$ cat src/rtl/wresp_chan_if.sv
// Write-response channel bundle: burst-completion reports in, bus write responses out.
// Handshake: a response transfers in any cycle where bvalid and bready are both high.
interface wresp_chan_if;
    logic        finish_swd;
    logic [31:0] finish_sid;
    logic        finish_serr;
    logic        wrsp_full;
    logic [2:0]  wrsp_cnt;
    logic        wrsp_ovf;
    logic        bvalid;
    logic        bready;
    logic [31:0] bid;
    logic        bcomp;

    modport slave (
        input  finish_swd, finish_sid, finish_serr, bready,
        output wrsp_full, wrsp_cnt, wrsp_ovf, bvalid, bid, bcomp
    );

    modport master (
        output finish_swd, finish_sid, finish_serr, bready,
        input  wrsp_full, wrsp_cnt, wrsp_ovf, bvalid, bid, bcomp
    );
endinterface

$ cat src/rtl/wresp_chan_slv.sv
// Slave write response manager: 4-entry completion FIFO feeding a registered
// bvalid/bid/bcomp response stage.
module wresp_chan_slv #(
    parameter int DEPTH = 4
) (
    input  logic        clk,
    input  logic        rst_n,
    wresp_chan_if.slave bus,
    output logic [1:0]  state_dbg
);
    typedef enum logic [1:0] {
        RIDLE = 2'b00,
        RRESP = 2'b01,
        RDEFO = 2'b11
    } state_t;

    localparam logic [2:0] FULL_CNT = 3'(DEPTH);

    state_t      state, state_nxt;
    logic [32:0] mem [4];
    logic [1:0]  wptr, rptr;
    logic [2:0]  count;
    logic        full, push, load, ovf;
    logic [31:0] bid_q;
    logic        bcomp_q;

    assign full = (count == FULL_CNT);
    assign push = bus.finish_swd && !full;

    // Load pulls the head into the response stage; only legal states ever load.
    always_comb begin
        state_nxt = state;
        load      = 1'b0;
        case (state)
            RIDLE: begin
                if (count != 3'd0) begin
                    load      = 1'b1;
                    state_nxt = RRESP;
                end
            end
            RRESP: begin
                if (bus.bready) begin
                    if (count != 3'd0) load = 1'b1;
                    else               state_nxt = RIDLE;
                end
            end
            RDEFO:   state_nxt = RDEFO;
            default: state_nxt = RDEFO;
        endcase
    end

    always_ff @(posedge clk or negedge rst_n) begin
        if (!rst_n) state <= RIDLE;
        else        state <= state_nxt;
    end

    // Storage needs no reset: entries are only read once count says they are valid.
    always_ff @(posedge clk) begin
        if (push) mem[wptr] <= {bus.finish_serr, bus.finish_sid};
    end

    always_ff @(posedge clk or negedge rst_n) begin
        if (!rst_n) begin
            wptr    <= 2'd0;
            rptr    <= 2'd0;
            count   <= 3'd0;
            ovf     <= 1'b0;
            bid_q   <= 32'd0;
            bcomp_q <= 1'b0;
        end else begin
            if (push) wptr <= wptr + 2'd1;
            if (load) begin
                rptr    <= rptr + 2'd1;
                bid_q   <= mem[rptr][31:0];
                bcomp_q <= ~mem[rptr][32];
            end
            case ({push, load})
                2'b10:   count <= count + 3'd1;
                2'b01:   count <= count - 3'd1;
                default: count <= count;
            endcase
            if (bus.finish_swd && full) ovf <= 1'b1;
        end
    end

    assign bus.bvalid    = (state == RRESP);
    assign bus.bid       = bid_q;
    assign bus.bcomp     = bcomp_q;
    assign bus.wrsp_full = full;
    assign bus.wrsp_cnt  = count;
    assign bus.wrsp_ovf  = ovf;
    assign state_dbg     = state;
endmodule

$ cat src/flat_wrapper.sv
// flat-port wrapper written by rule: the top's interface ports become plain ports
module wresp_chan_slv_flat 
#(
    parameter int DEPTH = 4
)
  (clk, rst_n, state_dbg, bus_finish_swd, bus_finish_sid, bus_finish_serr, bus_bready, bus_wrsp_full, bus_wrsp_cnt, bus_wrsp_ovf, bus_bvalid, bus_bid, bus_bcomp);
  wresp_chan_if bus_i ();
  input  logic clk;
  input  logic rst_n;
  output logic [1:0] state_dbg;
  input wire logic [$bits(bus_i.finish_swd)-1:0] bus_finish_swd;
  input wire logic [$bits(bus_i.finish_sid)-1:0] bus_finish_sid;
  input wire logic [$bits(bus_i.finish_serr)-1:0] bus_finish_serr;
  input wire logic [$bits(bus_i.bready)-1:0] bus_bready;
  output wire logic [$bits(bus_i.wrsp_full)-1:0] bus_wrsp_full;
  output wire logic [$bits(bus_i.wrsp_cnt)-1:0] bus_wrsp_cnt;
  output wire logic [$bits(bus_i.wrsp_ovf)-1:0] bus_wrsp_ovf;
  output wire logic [$bits(bus_i.bvalid)-1:0] bus_bvalid;
  output wire logic [$bits(bus_i.bid)-1:0] bus_bid;
  output wire logic [$bits(bus_i.bcomp)-1:0] bus_bcomp;
  assign bus_i.finish_swd = bus_finish_swd;
  assign bus_i.finish_sid = bus_finish_sid;
  assign bus_i.finish_serr = bus_finish_serr;
  assign bus_i.bready = bus_bready;
  assign bus_wrsp_full = bus_i.wrsp_full;
  assign bus_wrsp_cnt = bus_i.wrsp_cnt;
  assign bus_wrsp_ovf = bus_i.wrsp_ovf;
  assign bus_bvalid = bus_i.bvalid;
  assign bus_bid = bus_i.bid;
  assign bus_bcomp = bus_i.bcomp;
  wresp_chan_slv #(.DEPTH(DEPTH)) u_core (.clk(clk), .rst_n(rst_n), .bus(bus_i), .state_dbg(state_dbg));
endmodule
$ cat config.mk
export PLATFORM = asap7
export DESIGN_NAME = wresp_chan_slv_flat
export DESIGN_NICKNAME = d
export VERILOG_FILES = /design/src/rtl/wresp_chan_if.sv /design/src/rtl/wresp_chan_slv.sv /design/src/flat_wrapper.sv
export SDC_FILE = /design/constraint.sdc
export NUM_CORES = 1
export LEC_CHECK = 0
export ABC_AREA = 1
export BUFFER_PORTS_ARGS = -buffer_cell BUFx2_ASAP7_75t_R
export CAP_MARGIN = 30
export CORE_AREA = 0.8 0.8 15.4 15.6
export CORNER = TC
export CTS_CLUSTER_SIZE = 24
export DETAILED_ROUTE_END_ITERATION = 8
export DIE_AREA = 0 0 16.2 16.4
export GPL_ROUTABILITY_DRIVEN = 0
export PLACE_DENSITY_LB_ADDON = 0.25
export SETUP_SLACK_MARGIN = 20.0
export SLEW_MARGIN = 15
export SYNTH_ARGS = -nofsm -noshare
export SYNTH_HDL_FRONTEND = slang
export SYNTH_SLANG_ARGS = --single-unit
$ cat constraint.sdc
# times in ps, capacitances in fF
create_clock -name clk -period 290 [get_ports clk]
set_input_delay 29 -clock clk [delete_from_list [all_inputs] [get_ports clk]]
set_output_delay 29 -clock clk [all_outputs]
set_load 3 [all_outputs]
==> summary.txt, run 1 <==
failing checks = negative hold slack
WL M4 = 195 um
CP startpoint kind = flop
top routing layer in use = M5
setup TNS = 0 ps
Max Cap Viol = 0
Critical Path RT = 369 ps
CTS clock-pin slew for the worst setup and hold paths = 18 ps
vias in the first global route = 7,250
share of cells above drive strength 1 = 28.9%
clk sinks = 174
IO Port Bufs = 76
CP Data Arrival Time = 341 ps
Pwr Density = 31,300 nW/um2
Slew Limit Headroom = 37.2%
CTS Buf Count = 17
Setup crit end kind = flop
Leakage = 106 nW
Core ar. = 213 um2
Syn Area/Cell = 0.134 um2
Die Span Y = 16.4 um
Hold Path Class = input pin to asynchronous set/reset pin
CTS Root Cell = BUFx4
Detail Route Antenna Nets = 0
mapped cell area = 114 um2
ys flop type = DFFHQNx1
Initial DRC Count = 170
pin count of the biggest net entering global routing = 68
Final Hold Vio Count = 12
Final setup viols = 0
Max Slew Vio Count = 0
# IOs = 78
DRC viols = 0
Post-synth ARST share = 24.1%
Crit Path Class = flop to flop
Die W = 16.2 um
Final HPWL DP = 1270 um
Final nets = 1,085
global-route wire length before repair = 3460 um
sequential cell area fraction in the yosys report = 47.9%
H-tree Lvls = 4
CTS tree = done
Min Hold Slack = -3.42 ps
GRT overflow = 0
Synth Register Bits = 174
detailed-route wire length = 2120 um
Initial Util = 53.4%
Die Area = 266 um2
Syn Inst Count = 849
RSZ-0062 raised after global routing = true
Setup Skew = 4.82 ps
Skew-Pair Late Insertion Delay = 85 ps
FMAX = 3.82 GHz
synth-to-layout area growth = 20.3%
actual slew at the worst max-slew pin = 201 ps
vias per cell = 6.63
clk buf depth = 2
fin crit period = 262 ps
Final period util = 90.3%
DRT Pass-1 Iters = 4
WL M3 = 1010 um
status = finished, violations left
Peak VDD IR = 10,800 uV
Fillers = 1,175
# diodes = 0
num rows = 54
vias after detailed routing = 7,755
Overall Global Routing Usage = 10.1%
routed len/inst = 1.82 um
Critical Path Fanout Max = 26
wl on M2 = 881 um
FF-to-FF setup slack = 28 ps
post-synthesis cell type count = 22
synth warn = 1
cell families (layout without fill, tap and decap cells):
group	count (synthesis)	in the layout	synth area share, %
AO/OA/AOI/OAI	344	344	30.7
XOR/XNOR	5	5	0.706
buffers and inverters	171	342	8.69
flip-flops	174	174	47.9
other	2	43	0.0771
AND/OR/NAND/NOR	153	153	11.9
per-stage QoR:
stage                     power, W  area, um2  std cells  setup slack, ps  util [%]
after floorplan            0.00324        116        890             4.49         -
after global placement     0.00348        122       1040             14.5      57.4
after detailed placement   0.00350        122       1040             12.3      57.4
after CTS                  0.00427        135       1151             20.8      63.5
after global routing       0.00443        137       1169             16.9      64.2
final                      0.00428        137       1169             28.0      64.2
sequential cells by signal (all words and copies together) (netlist names):
register / flops
u_core.bus.bid: 32
u_core.bus.wrsp_cnt: 3
u_core.mem: 132
u_core.bus.bcomp: 1
u_core.state_dbg: 1
u_core.rptr: 2
u_core.wptr: 2
u_core.bus.wrsp_ovf: 1
layer usage:
| layer | vias up | global-route usage, % |
|---|---|---|
| M7 | - | 0 |
| M4 | 55 | 2.47 |
| M6 | 0 | 0 |
| M5 | 0 | 2.24 |
| M2 | 4195 | 24.8 |
| M1 | 3117 | - |
| M3 | 388 | 20.0 |
cells in the mapped netlist (2+ instances only):
| cell type | n | area, um2 |
|---|---|---|
| BUFx4f | 2 | 0.233 |
| NOR2x1 | 75 | 6.56 |
| AOI22x1 | 31 | 4.52 |
| NAND2x1 | 41 | 3.59 |
| AO21x1 | 199 | 17.4 |
| OAI21x1 | 72 | 8.40 |
| BUFx6f | 6 | 0.875 |
| BUFx3 | 6 | 0.525 |
| AOI21x1 | 10 | 1.17 |
| DFFHQNx1 | 132 | 38.5 |
| INVx1 | 110 | 4.81 |
| XOR2x2 | 5 | 0.802 |
| DFFASRHQNx1 | 42 | 15.9 |
| AND2x2 | 33 | 2.89 |
| OA21x2 | 31 | 3.16 |
| BUFx2 | 47 | 3.43 |
| NAND2x2 | 2 | 0.292 |
area by class of cell:
| type | count | area (um2) | area share [%] |
|---|---|---|---|
| well taps | 108 | 3.15 | 2.31 |
| tie cells | 43 | 1.88 | 1.38 |
| multi-input cells | 502 | 49.2 | 36.0 |
| repair buffers | 200 | 16.1 | 11.8 |
| flip-flops and latches | 174 | 54.4 | 39.9 |
| inverters | 110 | 4.84 | 3.55 |
| clock buffers | 27 | 6.42 | 4.70 |
| clock inverters | 5 | 0.496 | 0.363 |
power by group:
part	internal, W	switching [W]
Sequential	0.00137	0.000231
Clock	0.000480	0.000278
Combinational	0.000922	0.00100
worst max-delay path, stage by stage, from the launching register on:
cell and delay (ps):
DFFASRHQNx1 72, NAND2x2 24, OAI21x1 20, BUFx3 24, NOR2x1 17, BUFx10 34, NOR2x1 15, AO21x1 23
BUFx2 19
cell usage in the layout, fill, tap and decap left out, types with 33 or more instances in the layout:
cell         instances
AO21x1             199
INVx1              108
OAI21x1             72
AND2x2              33
BUFx2              169
NAND2x1             41
DFFASRHQNx1         42
TIEHIx1             42
NOR2x1              74
DFFHQNx1           132
worst paths after layout:
| kind | startpoint | to | cells after the start |
|---|---|---|---|
| setup / recovery | u_core.bus.wrsp_cnt[0] | u_core.mem[1][5] | 8 |
| hold / removal | rst_n | u_core.bus.bid[1] | 2 |
| setup reg to reg | u_core.bus.wrsp_cnt[0] | u_core.mem[1][5] | 8 |
| hold reg to reg | u_core.bus.bid[14] | u_core.bus.bid[14] | 1 |
| max in group asynchronous | rst_n | u_core.bus.bid[17] | 2 |
| min in group clk | bus_finish_sid[27] | u_core.mem[1][27] | 4 |
repair_timing:
action / CTS / global route
hold buffers: 77 / 16
pin swaps: 2 / 1
setup endpoints to repair: 12 / 23
setup buffers: 2 / 2
gates resized for setup: 3 / 8
gates cloned: 0 / 0
endpoints found under the hold margin: 177 / 25
Note: power is estimated with default switching activity, not from simulation.
==> run 2: changes to the inputs <==
Settings changed: CAP_MARGIN 30 to 25, CELL_PAD_IN_SITES_DETAIL_PLACEMENT set to 0, CELL_PAD_IN_SITES_GLOBAL_PLACEMENT set to 1, CORE_AREA 0.8 0.8 15.4 15.6 to 0.8 0.8 17.2 17.4, DIE_AREA 0 0 16.2 16.4 to 0 0 18 18.2, HOLD_SLACK_MARGIN set to 10.0.
==> summary.txt, run 2 (synthesized netlist as in run 1, its figures left out) <==
status = finished clean
Tot Pwr = 0.00419 W (-2.0%)
Crit Path Class = flop to flop
reg2reg start = u_core.bus.wrsp_cnt[1]
CP Data Arrival Time = 344 ps (+3 ps)
commonest non-fill, non-tap cell in the layout = BUFx2
Worst R2R Path Depth = 7 (-1)
Detail Route Antenna Nets = 0 (unchanged)
Setup crit end kind = flop
Overall Global Routing Usage = 8.77% (-1.3 points)
pin count of the biggest net entering global routing = 68 (unchanged)
actual slew at the worst max-slew pin = 108 ps (-92.6 ps)
Final nets = 1,123 (+3.5%)
Hold EP = u_core.state_dbg[0]
Skew-Pair Late Insertion Delay = 87 ps (+2 ps)
clk buf depth = 2 (unchanged)
Max Cap Viol = 0 (unchanged)
Fillers = 1,466 (+25%)
vias per cell = 6.44 (-2.9%)
setup TNS = 0 ps (unchanged)
FMAX = 3.76 GHz (-1.4%)
Worst Hold Depth = 5
most frequent cells in the layout = 206 x BUFx2, 199 x AO21x1, 132 x DFFHQNx1
WL M4 = 131 um (-33%)
routed len/inst = 1.92 um (+5.7%)
Pwr Density = 30,300 nW/um2 (-3.5%)
Setup Skew = 6.93 ps (+2.11 ps)
Hold Path Class = input pin to flop
Core ar. = 269 um2 (+27%)
GRT overflow = 0 (unchanged)
CTS clock-pin slew for the worst setup and hold paths = 19 ps (about the same)
num rows = 61 (+13%)
Leakage = 105 nW (-0.37%)
H-tree Lvls = 4 (unchanged)
vias in the first global route = 7,507 (+3.5%)
synth-to-layout area growth = 22.1%
Die W = 18 um (+11%)
Max Slew Vio Count = 0 (unchanged)
# IOs = 78 (unchanged)
FF-to-FF setup slack = 24 ps (-4 ps)
vias after detailed routing = 7,869 (+1.5%)
wl on M2 = 1050 um (+19%)
DRC viols = 0 (unchanged)
detailed-route wire length = 2350 um (+10%)
# placed instances = 1,053 (+1.3%)
Critical Path Fanout Max = 28 (+7.7%)
CP startpoint kind = flop
Peak VDD IR = 12,400 uV (+15%)
fin cells = 1,221 (+4.4%)
CTS Buf Count = 17 (unchanged)
Slew Limit Headroom = 66.1% (+29 points)
clk sinks = 174 (unchanged)
max FFs per register = 132 (unchanged)
DRT Pass-1 Iters = 4 (unchanged)
share of cells above drive strength 1 = 31.5% (+2.5 points)
Initial DRC Count = 163 (-4.1%)
Reg with most FFs = u_core.mem
WL M3 = 1120 um (+11%)
RSZ-0062 raised after global routing = true
CTS tree = done
Final HPWL DP = 1400 um (+10%)
Final setup viols = 0 (unchanged)
global-route wire length before repair = 3650 um (+5.5%)
Die Area = 328 um2 (+23%)
worst r2r dst = u_core.mem[2][19]
Final period util = 91.6% (+1.3 points)
Initial Util = 42.1% (-11 points)
Die Span Y = 18.2 um (+11%)
CTS Root Cell = BUFx4
# diodes = 0 (unchanged)
Hold Path Origin = bus_bready
Final Hold Vio Count = 0 (-12)
fin crit period = 266 ps (+3.73 ps)
Critical Path RT = 368 ps (about the same)
IO Port Bufs = 76 (unchanged)
[run 2: worst max-delay path by stage]
stage | startpoint | end | slack, ps | cells after the start
2_1_floorplan | u_core.bus.wrsp_cnt[1] | u_core.mem[0][10] | 4 | 7
3_3_place_gp | u_core.bus.wrsp_cnt[1] | u_core.mem[0][3] | 20 | 7
3_5_place_dp | u_core.bus.wrsp_cnt[1] | u_core.mem[0][1] | 16 | 7
4_1_cts | u_core.bus.wrsp_cnt[1] | bus_wrsp_full | 16 | 4
5_1_grt | u_core.bus.wrsp_cnt[1] | u_core.mem[2][4] | 15 | 7
6_report | u_core.bus.wrsp_cnt[1] | u_core.mem[2][19] | 24 | 7
[run 2: repair_timing]
action | 4_1_cts | 5_1_grt
cloned | 0 | 2
gates resized for setup | 2 | 18
hold buffers | 129 | 0
endpoints found under the setup margin | 37 | 60
pin swaps | 0 | 1
hold endpoints to repair | 156 | 0
setup buffers | 3 | 2
[run 2: critical path: stages (launching register included)]
cell	delay, ps
DFFASRHQNx1	72
NAND2x2	24
OAI21x1	24
BUFx3	33
NOR2x2	22
BUFx6f	38
NOR2x1	17
AO21x1	23
[run 2: area by class of cell]
cell class              count  area [um2]  area share, %
multi-input cells         502        49.3           35.5
well taps                 122        3.56           2.57
repair buffers            238        18.7           13.5
flip-flops and latches    174        54.4           39.2
tie cells                  43        1.88           1.36
clock inverters            11        1.78           1.28
inverters                 110        4.84           3.49
clock buffers              21        4.16           3.00
[run 2: through the flow]
stage	cell area [um2]	setup WS, ps	utilization (%)	hold slack (ps)
floorplan	116	4.49	-	7.84
global placement	122	20.3	45.3	51.7
detailed placement	122	16.4	45.3	51.4
CTS	138	16.1	51.1	10.6
global route	139	15.0	51.5	11.4
finish	139	24.3	51.5	14.6
[run 2: power by group]
| part | switching, W | internal (W) |
|---|---|---|
| clock network | 0.000296 | 0.000320 |
| registers | 0.000232 | 0.00136 |
| logic | 0.00102 | 0.000960 |
| total | 0.00155 | 0.00264 |
[run 2: metal layers]
metal	vias up	global-route usage, %	share of wire (%)
M1	3193	-	-
M2	4328	21.7	45
M3	297	17.4	48
M4	51	1.90	5.6
M5	0	1.85	1.8
M6	0	0	0
M7	-	0	0
==> run 3: changes to the inputs <==
Settings changed: CORE_AREA 0.8 0.8 17.2 17.4 to 0.8 0.8 15.8 19, DIE_AREA 0 0 18 18.2 to 0 0 16.6 19.8.
==> summary.txt, run 3 (synthesized netlist as in run 1, its figures left out) <==
CTS tree = done
Critical Path RT = 359 ps (-9 ps)
RSZ-0062 raised after global routing = true
max FFs per register = 132 (unchanged)
actual slew at the worst max-slew pin = 155 ps (+46.9 ps)
FMAX = 3.75 GHz (-0.28%)
routed len/inst = 1.84 um (-4.3%)
Initial Util = 42.0% (-0.17 points)
DRT Pass-1 Iters = 6 (+2)
Leakage = 105 nW (+0.15%)
GRT overflow = 0 (unchanged)
# IOs = 78 (unchanged)
CTS clock-pin slew for the worst setup and hold paths = 18 ps (about the same)
Final nets = 1,117 (-0.53%)
CTS Buf Count = 17 (unchanged)
Peak VDD IR = 8690 uV (-30%)
Reg with most FFs = u_core.mem
Setup Skew = 5.24 ps (-1.69 ps)
vias in the first global route = 7,377 (-1.7%)
clk buf depth = 2 (unchanged)
Die Span Y = 19.8 um (+8.8%)
global-route wire length before repair = 3570 um (-2.3%)
DRC viols = 0 (unchanged)
H-tree Lvls = 4 (unchanged)
Final period util = 91.9% (+0.26 points)
Hold Path Class = input pin to flop
CP Data Arrival Time = 336 ps (-8 ps)
vias after detailed routing = 7,770 (-1.3%)
CP startpoint kind = flop
vias per cell = 6.33 (-1.7%)
IO Port Bufs = 76 (unchanged)
Crit Path Class = flop to flop
pin count of the biggest net entering global routing = 68 (unchanged)
Setup crit end kind = flop
synth-to-layout area growth = 22.4%
Pwr Density = 30,200 nW/um2 (-0.12%)
Skew-Pair Late Insertion Delay = 85 ps (about the same)
Slew Limit Headroom = 51.5% (-15 points)
fin crit period = 266 ps (+0.755 ps)
Final Cell Area = 139 um2 (+0.26%)
Final setup viols = 0 (unchanged)
Die W = 16.6 um (-7.8%)
clk sinks = 174 (unchanged)
Final Hold Vio Count = 0 (unchanged)
Core ar. = 271 um2 (+0.41%)
most frequent cells in the layout = 203 x BUFx2, 199 x AO21x1, 132 x DFFHQNx1
# diodes = 0 (unchanged)
Critical Path Fanout Max = 21 (-25%)
Overall Global Routing Usage = 8.50% (-0.27 points)
Initial DRC Count = 160 (-1.8%)
num rows = 67 (+9.8%)
Die Area = 329 um2 (+0.33%)
detailed-route wire length = 2260 um (-3.8%)
Final HPWL DP = 1330 um (-4.7%)
status = finished clean
commonest non-fill, non-tap cell in the layout = BUFx2
Core Util, Final = 51.4% (-0.076 points)
Fillers = 1,525 (+4.0%)
share of cells above drive strength 1 = 31.0% (-0.47 points)
setup TNS = 0 ps (unchanged)
CTS Root Cell = BUFx4
Post-DP Area = 123 um2 (+0.50%)
Max Cap Viol = 0 (unchanged)
Max Slew Vio Count = 0 (unchanged)
Detail Route Antenna Nets = 0 (unchanged)
[run 3: cell types whose count changed in the layout (fill, tap and decap cells not counted), sizes merged]
cell	before	now
BUF	259	254
INV	118	116
CKINVDC	3	4
[run 3: layer usage]
metal / vias to the layer above / wire length [um] / global-route usage (%)
M5: 0 / 46 / 2.00
M2: 4239 / 952 / 19.3
M6: 0 / 0 / 0
M3: 292 / 1130 / 18.0
M1: 3181 / - / -
M7: - / 0 / 0
M4: 58 / 125 / 1.89
[run 3: timing repair]
item,4_1_cts,5_1_grt
setup buffers,1,3
resized for setup,3,4
hold buffers,127,0
setup endpoints to repair,13,56
pin swaps,1,4
hold endpoints to repair,178,0
[run 3: cell type report]
| cell class | instances | area (um2) | share of cell area, % |
|---|---|---|---|
| clock inverter | 10 | 1.90 | 1.36 |
| timing repair buffer | 232 | 18.5 | 13.3 |
| tie | 43 | 1.88 | 1.35 |
| tap | 134 | 3.91 | 2.81 |
| sequential | 174 | 54.4 | 39.1 |
| multi-input combinational | 502 | 49.2 | 35.4 |
| clock buffer | 22 | 4.40 | 3.17 |
| inverter | 110 | 4.84 | 3.48 |
[run 3: critical path, cell delays in order (launching register included)]
cell and delay [ps]:
DFFASRHQNx1 71, NAND2x2 15, OAI21x1 31, BUFx3 29
NOR2x2 12, BUFx3 40, AO21x1 35, OAI21x1 9
[run 3: metrics by stage]
step | instances | hold WS [ps] | total power [W] | setup WS, ps
after global placement | 1064 | 57.3 | 0.00350 | 22.7
after floorplan | 890 | 7.84 | 0.00324 | 4.49
final | 1227 | 14.0 | 0.00420 | 23.5
after CTS | 1224 | 11.2 | 0.00421 | 18.9
after global routing | 1227 | 10.8 | 0.00436 | 16.6
after detailed placement | 1064 | 57.7 | 0.00351 | 18.0
[run 3: where the power goes]
group / internal, W / switching [W]
Sequential: 0.00136 / 0.000229
Clock: 0.000336 / 0.000295
Combinational: 0.000959 / 0.00102
Total: 0.00266 / 0.00154
[run 3: worst paths after layout]
path                                         from                   to  slack (ps)  cells after the start
max                        u_core.bus.wrsp_cnt[0]     u_core.mem[3][3]          24                      7
max in group asynchronous                   rst_n    u_core.bus.bid[0]         183                      6
min in group asynchronous                   rst_n    u_core.bus.bid[2]          27                      5
min                                    bus_bready  u_core.state_dbg[0]          14                      5
max reg2reg                u_core.bus.wrsp_cnt[0]     u_core.mem[3][3]          24                      7
min reg2reg                    u_core.bus.bid[27]   u_core.bus.bid[27]          58                      1
